### src/rtl/uart_rx_pkg.sv
// Shared definitions for the UART receiver: FSM state encoding, data width, minimum
// clocks-per-bit and a 2-of-3 majority helper.
package uart_rx_pkg;

    localparam int unsigned DATA_W = 8;
    localparam int unsigned MIN_N  = 4;

    typedef enum logic [2:0] {
        StIdle,
        StStart,
        StData,
        StStop,
        StBreak
    } rx_state_e;

    function automatic logic maj3(input logic a, input logic b, input logic c);
        return (a & b) | (a & c) | (b & c);
    endfunction

endpackage

### src/rtl/uart_sync.sv
// Two-flop synchronizer for an asynchronous, idle-high input; both flops reset to 1.
module uart_sync (
    input  logic clk,
    input  logic rstb,
    input  logic i_d,
    output logic o_q
);

    logic [1:0] r_sync;

    always_ff @(posedge clk or negedge rstb) begin
        if (!rstb) begin
            r_sync <= 2'b11;
        end else begin
            r_sync <= {r_sync[0], i_d};
        end
    end

    assign o_q = r_sync[1];

endmodule

### src/rtl/uart_rx.sv
// 8N1 UART receiver with one-cycle rx_valid / frame_err pulses.
// Define UART_RX_MAJORITY_EN to take each bit decision as a 2-of-3 vote over three cycles.
module uart_rx
    import uart_rx_pkg::*;
#(
    parameter int unsigned CFG_W = 16
) (
    input  logic              clk,
    input  logic              rstb,
    input  logic [CFG_W-1:0]  baudrate_cfg,
    input  logic              rx,
    output logic              rx_valid,
    output logic [DATA_W-1:0] rx_data,
    output logic              frame_err,
    output logic              rx_busy
);

    logic              w_rx_s;
    logic              w_bit;
    logic [CFG_W-1:0]  w_n;
    logic [CFG_W-1:0]  w_half;
    logic [CFG_W-1:0]  w_half_m1;
    logic [CFG_W-1:0]  w_n_m1;

    rx_state_e         r_state, w_state_d;
    logic [CFG_W-1:0]  r_cnt, w_cnt_d;
    logic [2:0]        r_bit_cnt, w_bit_cnt_d;
    logic [DATA_W-1:0] r_shift, w_shift_d;
    logic [DATA_W-1:0] r_data, w_data_d;
    logic              r_valid, w_valid_d;
    logic              r_err, w_err_d;

    uart_sync u_sync (
        .clk  (clk),
        .rstb (rstb),
        .i_d  (rx),
        .o_q  (w_rx_s)
    );

    assign w_n       = (baudrate_cfg < CFG_W'(MIN_N)) ? CFG_W'(MIN_N) : baudrate_cfg;
    assign w_half    = w_n >> 1;
    assign w_half_m1 = w_half - CFG_W'(1);
    assign w_n_m1    = w_n - CFG_W'(1);

`ifdef UART_RX_MAJORITY_EN
    logic [1:0] r_hist;

    always_ff @(posedge clk or negedge rstb) begin
        if (!rstb) begin
            r_hist <= 2'b11;
        end else begin
            r_hist <= {r_hist[0], w_rx_s};
        end
    end

    assign w_bit = maj3(w_rx_s, r_hist[0], r_hist[1]);
`else
    assign w_bit = w_rx_s;
`endif

    always_ff @(posedge clk or negedge rstb) begin
        if (!rstb) begin
            r_state   <= StIdle;
            r_cnt     <= '0;
            r_bit_cnt <= '0;
            r_shift   <= '0;
            r_data    <= '0;
            r_valid   <= 1'b0;
            r_err     <= 1'b0;
        end else begin
            r_state   <= w_state_d;
            r_cnt     <= w_cnt_d;
            r_bit_cnt <= w_bit_cnt_d;
            r_shift   <= w_shift_d;
            r_data    <= w_data_d;
            r_valid   <= w_valid_d;
            r_err     <= w_err_d;
        end
    end

    // r_cnt counts cycles already spent in the state, so the half-bit point is half-1
    // after entering START and every later bit falls exactly N cycles on.
    always_comb begin
        w_state_d   = r_state;
        w_cnt_d     = r_cnt + CFG_W'(1);
        w_bit_cnt_d = r_bit_cnt;
        w_shift_d   = r_shift;
        w_data_d    = r_data;
        w_valid_d   = 1'b0;
        w_err_d     = 1'b0;
        unique case (r_state)
            StIdle: begin
                w_cnt_d = '0;
                if (!w_rx_s) begin
                    w_state_d = StStart;
                end
            end
            StStart: begin
                if (r_cnt == w_half_m1) begin
                    w_cnt_d     = '0;
                    w_bit_cnt_d = '0;
                    w_state_d   = w_bit ? StIdle : StData;
                end
            end
            StData: begin
                if (r_cnt == w_n_m1) begin
                    w_cnt_d              = '0;
                    w_shift_d[r_bit_cnt] = w_bit;
                    w_bit_cnt_d          = r_bit_cnt + 3'd1;
                    if (r_bit_cnt == 3'd7) begin
                        w_state_d = StStop;
                    end
                end
            end
            StStop: begin
                if (r_cnt == w_n_m1) begin
                    w_cnt_d = '0;
                    if (w_bit) begin
                        w_data_d  = r_shift;
                        w_valid_d = 1'b1;
                        w_state_d = StIdle;
                    end else begin
                        w_err_d   = 1'b1;
                        w_state_d = StBreak;
                    end
                end
            end
            StBreak: begin
                if (w_rx_s) begin
                    w_cnt_d   = '0;
                    w_state_d = StIdle;
                end
            end
            default: begin
                w_cnt_d   = '0;
                w_state_d = StIdle;
            end
        endcase
    end

    assign rx_valid  = r_valid;
    assign rx_data   = r_data;
    assign frame_err = r_err;
    assign rx_busy   = (r_state != StIdle);

endmodule

### config.mk
export PLATFORM = asap7
export DESIGN_NAME = uart_rx
export DESIGN_NICKNAME = d
export VERILOG_FILES = /design/src/rtl/uart_rx_pkg.sv /design/src/rtl/uart_sync.sv /design/src/rtl/uart_rx.sv
export SDC_FILE = /design/constraint.sdc
export NUM_CORES = 1
export LEC_CHECK = 0
export ABC_AREA = 1
export BUFFER_PORTS_ARGS = -buffer_cell BUFx2_ASAP7_75t_R
export CAP_MARGIN = 20
export CORE_UTILIZATION = 35
export CORNER = TC
export CTS_CLUSTER_SIZE = 14
export DETAILED_ROUTE_END_ITERATION = 16
export GPL_TIMING_DRIVEN = 0
export PLACE_DENSITY_LB_ADDON = 0.12
export SLEW_MARGIN = 20
export SYNTH_ARGS = -nofsm -noshare
export SYNTH_HDL_FRONTEND = slang
export SYNTH_SLANG_ARGS = --single-unit
### constraint.sdc
# times in ps, capacitances in fF
create_clock -name clk -period 470 [get_ports clk]
set_input_delay 47 -clock clk [delete_from_list [all_inputs] [get_ports clk]]
set_output_delay 47 -clock clk [all_outputs]
set_load 2 [all_outputs]
==> flow_summary.json, run 1 <==
{
  "critical_path.cell_chain": "INVx1, AND3x1, AND3x1, NAND2x1, NOR2x1, AND3x1, NAND2x1, NOR2x1, AND2x2, AND3x1, XOR2x2, NOR2x1",
  "max-clock-path-buffers": 2,
  "die-height_um": 15.0,
  "slew_violations": 0,
  "post_drt_wl_per_cell_um": 1.68,
  "clk_pin_slew_worst_paths_ps": 26,
  "synth_largest_type_area_fraction_pct": 26.8,
  "skew_pair_late_insertion_delay_ps": 60,
  "timing.slew.headroom_pct": 36.8,
  "post_cts_resized": 0,
  "layout_common_cells": "INVx1 (89), NOR2x1 (60), NAND2x1 (47)",
  "cts.htree.levels": 2,
  "final_layout_size_suffix_gt1_share_pct": 26.2,
  "synthDistinctLibCells": 32,
  "path_class": "flop to flop",
  "num_antenna_cells": 0,
  "dp_worst_setup_slack_ps": -51.1,
  "area_growth_pct": 12.9,
  "peak_vdd_ir_mv": 1.65,
  "rsz0062_at_grt": "no",
  "postSynthRegisterBits": 42,
  "synth_warnings": 1,
  "leakagePower_uw": 0.0463,
  "placeableCoreArea_um2": 164,
  "cp-start-kind": "flop",
  "layout_commonest_cell": "INVx1",
  "netlist_area_pre_place_um2": 59.4,
  "grt.total_usage_pct": 6.06,
  "drt_pass1_iterations": 3,
  "final_min_period_over_clock_period_pct": 95.3,
  "final_setup_violation_count": 0,
  "power_density_over_cell_area_mw_per_mm2": 5230,
  "clock.fmax_ghz": 2.23,
  "dr.first_iter.drc_count": 62,
  "core.rowCount": 47,
  "crit_slowest_cell": "DFFASRHQNx1",
  "timing.setup.tns_ps": 0,
  "cp_data_arrival_time_ps": 492,
  "worst_setup_path_end_kind": "flop",
  "dp_hpwl_um": 893,
  "fp.dieArea_um2": 226,
  "root_buffer": "BUFx4",
  "run_status": "finished, final reports clean",
  "count_of_vias_placed_by_the_detailed_router": 3680,
  "initial_core_util_pct": 36.1,
  "synth_top_area_cell": "DFFASRHQNx1",
  "max_capacitance_violation_count": 0,
  "timing.critical_path.mode_cell": "AND3x1",
  "timing_worst_slew_pin_value_ps": 202,
  "whs_path_depth": 3,
  "net_count_reported_at_finish": 557,
  "path_depth": 12,
  "reg2regPathDepth": 12,
  "fin_ws_ps": 22.0,
  "die_w_um": 15.0,
  "critPathRequiredTime_ps": 514,
  "worst_clock_skew_ps": 4.45,
  "hold_ws_ps": 18.9,
  "numCtsBuffers": 5,
  "synth.top_cells.by_area": "DFFASRHQNx1 (27%), XOR2x2 (10%), NOR2x1 (8.8%)",
  "dpl-instance-area_um2": 65.8,
  "grt_pass1_wl_um": 1740,
  "grt_pass1_vias": 3524,
  "gp_routability_congestion": 0.547,
  "synth.avg_cell_area_um2": 0.129,
  "drcViolationCount": 0,
  "antenna_violating_nets_left": 0,
  "syn_inst": 460,
  "post-place-cells": 621,
  "slowest_delay_ps": 80,
  "grt_overflow": 0,
  "buffer_ports.inserted": 26,
  "final_cell_area_um2": 67.0,
  "max_fanout_on_critical_path": 4,
  "timing_hold_violations_final": 0,
  "vias_per_cell": 5.81,
  "cpLargestDelayFamily": "simple AND/OR/NAND/NOR gates",
  "cts.sink_count": 42,
  "fin_crit_ps": 448,
  "worstPathBufferInverterCount": 1,
  "synth-seq-area-share_pct": 26.8,
  "final-instance-count-excl-fill": 633,
  "holdCritPathClass": "input port to flop",
  "detail_route.wirelength_um": 1060,
  "io_pins": 30,
  "grt_max_degree": 43,
  "tritoncts": "done"
}
report_power, final:
part	leakage, uW	switching, uW	total [uW]	internal, uW
Clock	0.00110	38.9	70.6	31.7
Sequential	0.00673	11.3	93.1	81.8
Combinational	0.0385	117	187	69.7
path summary, 6_finish.rpt:
kind	start	to	slack (ps)
setup / recovery	r_cnt[3]	r_cnt[15]	22
hold / removal	rx	u_sync.r_sync[0]	19
setup reg to reg	r_cnt[3]	r_cnt[15]	22
hold reg to reg	u_sync.r_sync[0]	u_sync.r_sync[1]	48
max in group asynchronous	rstb	u_sync.r_sync[1]	370
min in group asynchronous	rstb	r_cnt[9]	21
repair_timing:
item                       CTS  global route
setup buffers                0             2
hold buffers                 1             1
setup endpoints to repair    0             5
hold endpoints to repair     1             1
logic make-up after synthesis:
| kind of cell | synth area share, % |
|---|---|
| xor+xnor | 13.0 |
| other cells | 0.0737 |
| flops | 26.8 |
| compound gates | 13.4 |
| buf+inv | 8.97 |
| simple gates | 37.7 |
worst reg2reg max path: stages (launching register included):
cell and delay [ps]:
DFFASRHQNx1 80, INVx1 33, AND3x1 43, AND3x1 44, NAND2x1 20, NOR2x1 24
AND3x1 44, NAND2x1 23, NOR2x1 19, AND2x2 28, AND3x1 33, XOR2x2 31
NOR2x1 11
registers in the layout (all words and copies together), names as in the netlist:
signal	cells
r_cnt	16
r_shift	8
rx_data	8
r_bit_cnt	3
r_state	3
u_sync.r_sync	2
frame_err	1
rx_valid	1
metal layers:
layer | vias to the layer above | GRT usage [%] | routed length [um]
M1 | 1521 | - | -
M2 | 2052 | 14.2 | 473
M3 | 88 | 12.1 | 518
M4 | 19 | 1.67 | 45
M5 | 0 | 1.54 | 26
M6 | 0 | 0 | 0
M7 | - | 0 | 0
cells in the mapped netlist:
cell and n:
AND2x2 14, AND3x1 10, AND4x1 3, AO21x1 14, AO21x2 1, AOI211x1 4, AOI21x1 24, AOI22x1 1
BUFx12f 3, BUFx3 1, BUFx6f 1, BUFx8 2, DFFASRHQNx1 42, INVx1 89, INVx2 1, NAND2x1 47
NAND2x2 5, NAND3x1 12, NAND3x2 3, NOR2x1 60, NOR2x2 22, NOR3x1 19, NOR3x2 1, OA21x2 3
OAI21x1 23, OR3x1 5, OR4x1 1, TIEHIx1 1, XNOR2x1 1, XNOR2x2 9, XOR2x1 1, XOR2x2 37
stage by stage:
step / utilization, % / total power [uW]
after floorplan: - / 251
after global placement: 40.0 / 276
after detailed placement: 40.0 / 277
after CTS: 40.6 / 348
after global routing: 40.7 / 367
final: 40.7 / 351
cell type report:
type                    count  area (um2)
fillers                   859        97.5
multi-input cells         320        38.1
flip-flops and latches     42        15.9
inverters                  90        3.95
well taps                  94        2.74
repair buffers             30        2.22
tie cells                  42        1.84
plain buffers               7        1.37
clock buffers               7       0.787
clock inverters             1       0.102
No activity file was read; power rests on OpenSTA's default activity.
==> inputs of run 2 (changes only) <==
--- a/config.mk
+++ b/config.mk
@@ -8,6 +8,8 @@
 export ABC_AREA = 1
 export BUFFER_PORTS_ARGS = -buffer_cell BUFx2_ASAP7_75t_R
 export CAP_MARGIN = 20
+export CELL_PAD_IN_SITES_DETAIL_PLACEMENT = 0
+export CELL_PAD_IN_SITES_GLOBAL_PLACEMENT = 1
 export CORE_UTILIZATION = 35
 export CORNER = TC
 export CTS_CLUSTER_SIZE = 14
==> flow_summary.json, run 2 (synthesis gave the netlist of run 1 again) <==
{
  "grt_pass1_wl_um": 1730,
  "num_antenna_cells": 0,
  "largest_register_ff_count": 16,
  "routed-wl-m4_um": 42,
  "timing.slew.headroom_pct": 35.0,
  "critPathRequiredTime_ps": 511,
  "power_density_over_cell_area_mw_per_mm2": 5250,
  "finish.utilization_pct": 40.8,
  "buffer_ports.inserted": 26,
  "worst_setup_path_end_kind": "flop",
  "leakagePower_uw": 0.0468,
  "net_count_reported_at_finish": 558,
  "clock.fmax_ghz": 2.22,
  "cts.sink_count": 42,
  "run_status": "finished, final reports clean",
  "worst_clock_skew_ps": 3.72,
  "vias_per_cell": 5.72,
  "placeableCoreArea_um2": 164,
  "count_of_vias_placed_by_the_detailed_router": 3618,
  "grt.total_usage_pct": 6.02,
  "numCtsBuffers": 5,
  "fin_crit_ps": 450,
  "area_growth_pct": 13.1,
  "timing_worst_slew_pin_value_ps": 208,
  "cp_data_arrival_time_ps": 490,
  "slew_violations": 0,
  "final_min_period_over_clock_period_pct": 95.7,
  "tritoncts": "done",
  "post_cts_resized": 0,
  "holdCritPathClass": "input port to flop",
  "max-clock-path-buffers": 2,
  "m3_length_um": 571,
  "drt_pass1_iterations": 5,
  "fp.dieArea_um2": 226,
  "path_class": "flop to flop",
  "initial_core_util_pct": 36.1,
  "final_layout_size_suffix_gt1_share_pct": 26.2,
  "clk_pin_slew_worst_paths_ps": 24,
  "max_capacitance_violation_count": 0,
  "grt_pass1_vias": 3588,
  "timing_hold_violations_final": 0,
  "final_setup_violation_count": 0,
  "core.rowCount": 47,
  "max_fanout_on_critical_path": 4,
  "grt_max_degree": 43,
  "rsz0062_at_grt": "no",
  "drcViolationCount": 0,
  "io_pins": 30,
  "detail_route.wirelength_um": 1060,
  "dr.first_iter.drc_count": 70,
  "grt_overflow": 0,
  "cts.htree.levels": 2,
  "top_register": "r_cnt",
  "routedLengthm2_um": 424,
  "post_drt_wl_per_cell_um": 1.68,
  "cp-start-kind": "flop",
  "root_buffer": "BUFx4",
  "die_w_um": 15.0,
  "skew_pair_late_insertion_delay_ps": 59,
  "final-instance-count-excl-fill": 633,
  "layout_common_cells": "INVx1 (89), NOR2x1 (60), NAND2x1 (47)",
  "dp_hpwl_um": 882,
  "post-place-cells": 621,
  "peak_vdd_ir_mv": 1.76,
  "gp_routability_congestion": 0.530,
  "die-height_um": 15.0,
  "antenna_violating_nets_left": 0,
  "layout_commonest_cell": "INVx1"
}
==> run 2: power breakdown <==
part / switching [uW] / internal (uW) / total [uW]
logic: 120 / 68.4 / 188
registers: 9.75 / 81.8 / 91.6
clock network: 35.4 / 37.1 / 72.5
==> run 2: path summary, 6_finish.rpt <==
kind | cells past startpoint | slack, ps | endpoint | from
min in group asynchronous | 1 | 21 | r_cnt[10] | rstb
min reg2reg | 1 | 45 | u_sync.r_sync[1] | u_sync.r_sync[0]
max in group asynchronous | 1 | 359 | u_sync.r_sync[1] | rstb
min | 2 | 4 | u_sync.r_sync[0] | rx
max | 12 | 20 | r_cnt[15] | r_cnt[3]
max reg2reg | 12 | 20 | r_cnt[15] | r_cnt[3]
==> run 2: per-layer routing <==
| layer | vias up | global-route usage, % | share of wire, % |
|---|---|---|---|
| M3 | 79 | 13.7 | 54 |
| M4 | 16 | 1.69 | 4.0 |
| M2 | 2000 | 12.1 | 40 |
| M1 | 1523 | - | - |
| M6 | 0 | 0 | 0 |
| M7 | - | 0 | 0 |
| M5 | 0 | 1.47 | 2.1 |
==> run 2: layout make-up <==
class | count | area (um2)
fill | 858 | 97.3
multi-input combinational | 320 | 38.1
sequential | 42 | 15.9
inverter | 90 | 3.95
tap | 94 | 2.74
timing repair buffer | 31 | 2.32
tie | 42 | 1.84
buffer | 7 | 1.37
clock buffer | 7 | 0.919
==> run 2: what timing repair did <==
item	in CTS	in global routing
setup buffers	0	4
endpoints found under the setup margin	0	1
hold buffers	1	0
hold endpoints to repair	1	0
==> run 2: through the flow <==
step,hold slack (ps),setup WS [ps],total power [uW],setup TNS (ps),instance area (um2)
detailed placement,47.4,-38.8,279,-620,65.8
global route,0.231,3.90,368,0,67.1
finish,3.74,20.4,352,0,67.1
floorplan,20.3,28.3,251,0,61.1
global placement,46.8,-39.1,277,-598,65.8
CTS,1.71,9.57,352,0,66.8
==> run 2: worst max-delay path: stages (launching register included) <==
cell	delay, ps
DFFASRHQNx1	75
INVx1	31
AND3x1	44
AND3x1	48
NAND2x1	20
NOR2x1	23
AND3x1	44
NAND2x1	21
NOR2x1	18
AND2x2	29
AND3x1	33
XOR2x2	31
NOR2x1	11
==> inputs of run 3 (changes only) <==
--- a/config.mk
+++ b/config.mk
@@ -10,7 +10,7 @@
 export CAP_MARGIN = 20
 export CELL_PAD_IN_SITES_DETAIL_PLACEMENT = 0
 export CELL_PAD_IN_SITES_GLOBAL_PLACEMENT = 1
-export CORE_UTILIZATION = 35
+export CORE_UTILIZATION = 49
 export CORNER = TC
 export CTS_CLUSTER_SIZE = 14
 export DETAILED_ROUTE_END_ITERATION = 16
==> flow_summary.json, run 3 (synthesis gave the netlist of run 1 again) <==
{
  "drcViolationCount": 0,
  "gr-usage-m3_pct": 15.4,
  "largest_register_ff_count": 16,
  "area_growth_pct": 11.8,
  "cp_data_arrival_time_ps": 487,
  "buffer_ports.inserted": 26,
  "timing_worst_slew_pin_value_ps": 187,
  "peak_vdd_ir_mv": 2.68,
  "cp-start-kind": "input port",
  "whs_endpoint": "u_sync.r_sync[0]",
  "drt_pass1_iterations": 3,
  "whs_path_depth": 2,
  "critical_path.cell_chain": "BUFx2, NOR2x2, NAND2x1, NOR2x2, AOI21x1, NAND3x1, INVx1, AOI21x1, NOR3x1, NOR2x1, NAND2x1, INVx1, NAND3x2, NOR2x2, BUFx12f, NOR2x1, AO21x2",
  "max_capacitance_violation_count": 0,
  "power_density_over_cell_area_mw_per_mm2": 5140,
  "detail_route.wirelength_um": 1010,
  "grt_max_degree": 43,
  "crit-reg2reg-launch": "r_cnt[3]",
  "crit_slowest_cell": "NOR2x2",
  "cts_post_setup_buffers_inserted": 0,
  "die-height_um": 13.0,
  "final_min_period_over_clock_period_pct": 95.4,
  "clk_pin_slew_worst_paths_ps": 23,
  "cpLargestDelayFamily": "simple AND/OR/NAND/NOR gates",
  "post-place-cells": 607,
  "holdCritPathClass": "input port to flop",
  "cts.htree.levels": 2,
  "fin_crit_ps": 448,
  "m2_usage_pct": 19.3,
  "final_layout_size_suffix_gt1_share_pct": 25.6,
  "numCtsBuffers": 5,
  "placeableCoreArea_um2": 118,
  "layout_commonest_cell": "INVx1",
  "reg2regPathDepth": 12,
  "worst_clock_skew_ps": 3.71,
  "grt_overflow": 0,
  "critPathRequiredTime_ps": 509,
  "slowest_delay_ps": 43,
  "antenna_violating_nets_left": 0,
  "core.rowCount": 40,
  "reg2reg_setup_slack_ps": 23,
  "net_count_reported_at_finish": 554,
  "grt.total_usage_pct": 7.70,
  "dp_worst_setup_slack_ps": -33.9,
  "vias_per_cell": 6.07,
  "fp.dieArea_um2": 169,
  "rr_endpoint": "r_cnt[15]",
  "worstPathBufferInverterCount": 4,
  "timing_hold_violations_final": 0,
  "final_setup_violation_count": 0,
  "post_drt_wl_per_cell_um": 1.64,
  "cts.sink_count": 42,
  "final-instance-count-excl-fill": 615,
  "dr.first_iter.drc_count": 52,
  "top_register": "r_cnt",
  "worst_setup_path_end_kind": "flop",
  "fin_ws_ps": 21.7,
  "rsz0062_at_grt": "no",
  "use_m4_pct": 1.65,
  "run_status": "finished, final reports clean",
  "skew_pair_late_insertion_delay_ps": 56,
  "timing.critical_path.mode_cell": "NOR2x2",
  "initial_core_util_pct": 50.1,
  "busiest_layer": "M2",
  "post_cts_resized": 0,
  "root_buffer": "BUFx4",
  "layout_common_cells": "INVx1 (89), NOR2x1 (60), NAND2x1 (47)",
  "clock.fmax_ghz": 2.23,
  "dpl-instance-area_um2": 65.4,
  "gp_routability_congestion": 0.555,
  "grt_pass1_vias": 3569,
  "grt_pass1_wl_um": 1660,
  "count_of_vias_placed_by_the_detailed_router": 3731,
  "io_pins": 30,
  "slew_violations": 0,
  "path_class": "input port to flop",
  "timing.slew.headroom_pct": 41.5,
  "total_power_uw": 341,
  "tritoncts": "done",
  "worst_hold_startpoint": "rx",
  "num_antenna_cells": 0,
  "die_w_um": 13.0,
  "leakagePower_uw": 0.0462,
  "max-clock-path-buffers": 2,
  "max_fanout_on_critical_path": 10,
  "final_cell_area_um2": 66.4,
  "dp_hpwl_um": 848
}
==> run 3: power breakdown <==
part | switching [uW] | internal (uW)
sequential | 10.9 | 81.8
combinational | 114 | 64.5
clock | 33.0 | 37.1
==> run 3: final cells by class <==
class | count | area [um2]
Sequential cell | 42 | 15.9
Buffer | 7 | 1.37
Timing Repair Buffer | 27 | 1.97
Clock buffer | 7 | 0.919
Tap cell | 80 | 2.33
Multi-Input combinational cell | 320 | 38.1
Tie cell | 42 | 1.84
Inverter | 90 | 3.95
Fill cell | 705 | 52.0
==> run 3: worst max-delay path by stage <==
stage	depth (start not counted)	endpoint	start	slack (ps)
floorplan	18	r_cnt[10]	baudrate_cfg[3]	28
global placement	17	rx_data[6]	baudrate_cfg[14]	-30
detailed placement	16	rx_data[6]	baudrate_cfg[12]	-34
CTS	12	r_cnt[15]	r_cnt[3]	22
global route	17	rx_data[6]	baudrate_cfg[14]	5
finish	17	rx_data[6]	baudrate_cfg[14]	22
==> run 3: repair_timing <==
item                                   CTS  global route
endpoints found under the hold margin    1             0
hold buffers                             1             0
setup endpoints to repair                0             0
==> run 3: per-stage QoR <==
stage / util [%] / TNS [ps] / hold slack (ps)
floorplan: - / 0 / 20.3
global placement: 55.2 / -454 / 46.8
detailed placement: 55.2 / -589 / 47.1
CTS: 56.1 / 0 / 4.69
global route: 56.1 / 0 / 2.64
finish: 56.1 / 0 / 6.36
==> run 3: layer usage <==
metal	vias up	routed length (um)	part of all wire, %
M7	-	0	0
M6	0	0	0
M5	0	14	1.4
M4	20	53	5.3
M3	106	485	48
M2	2092	453	45
M1	1513	-	-
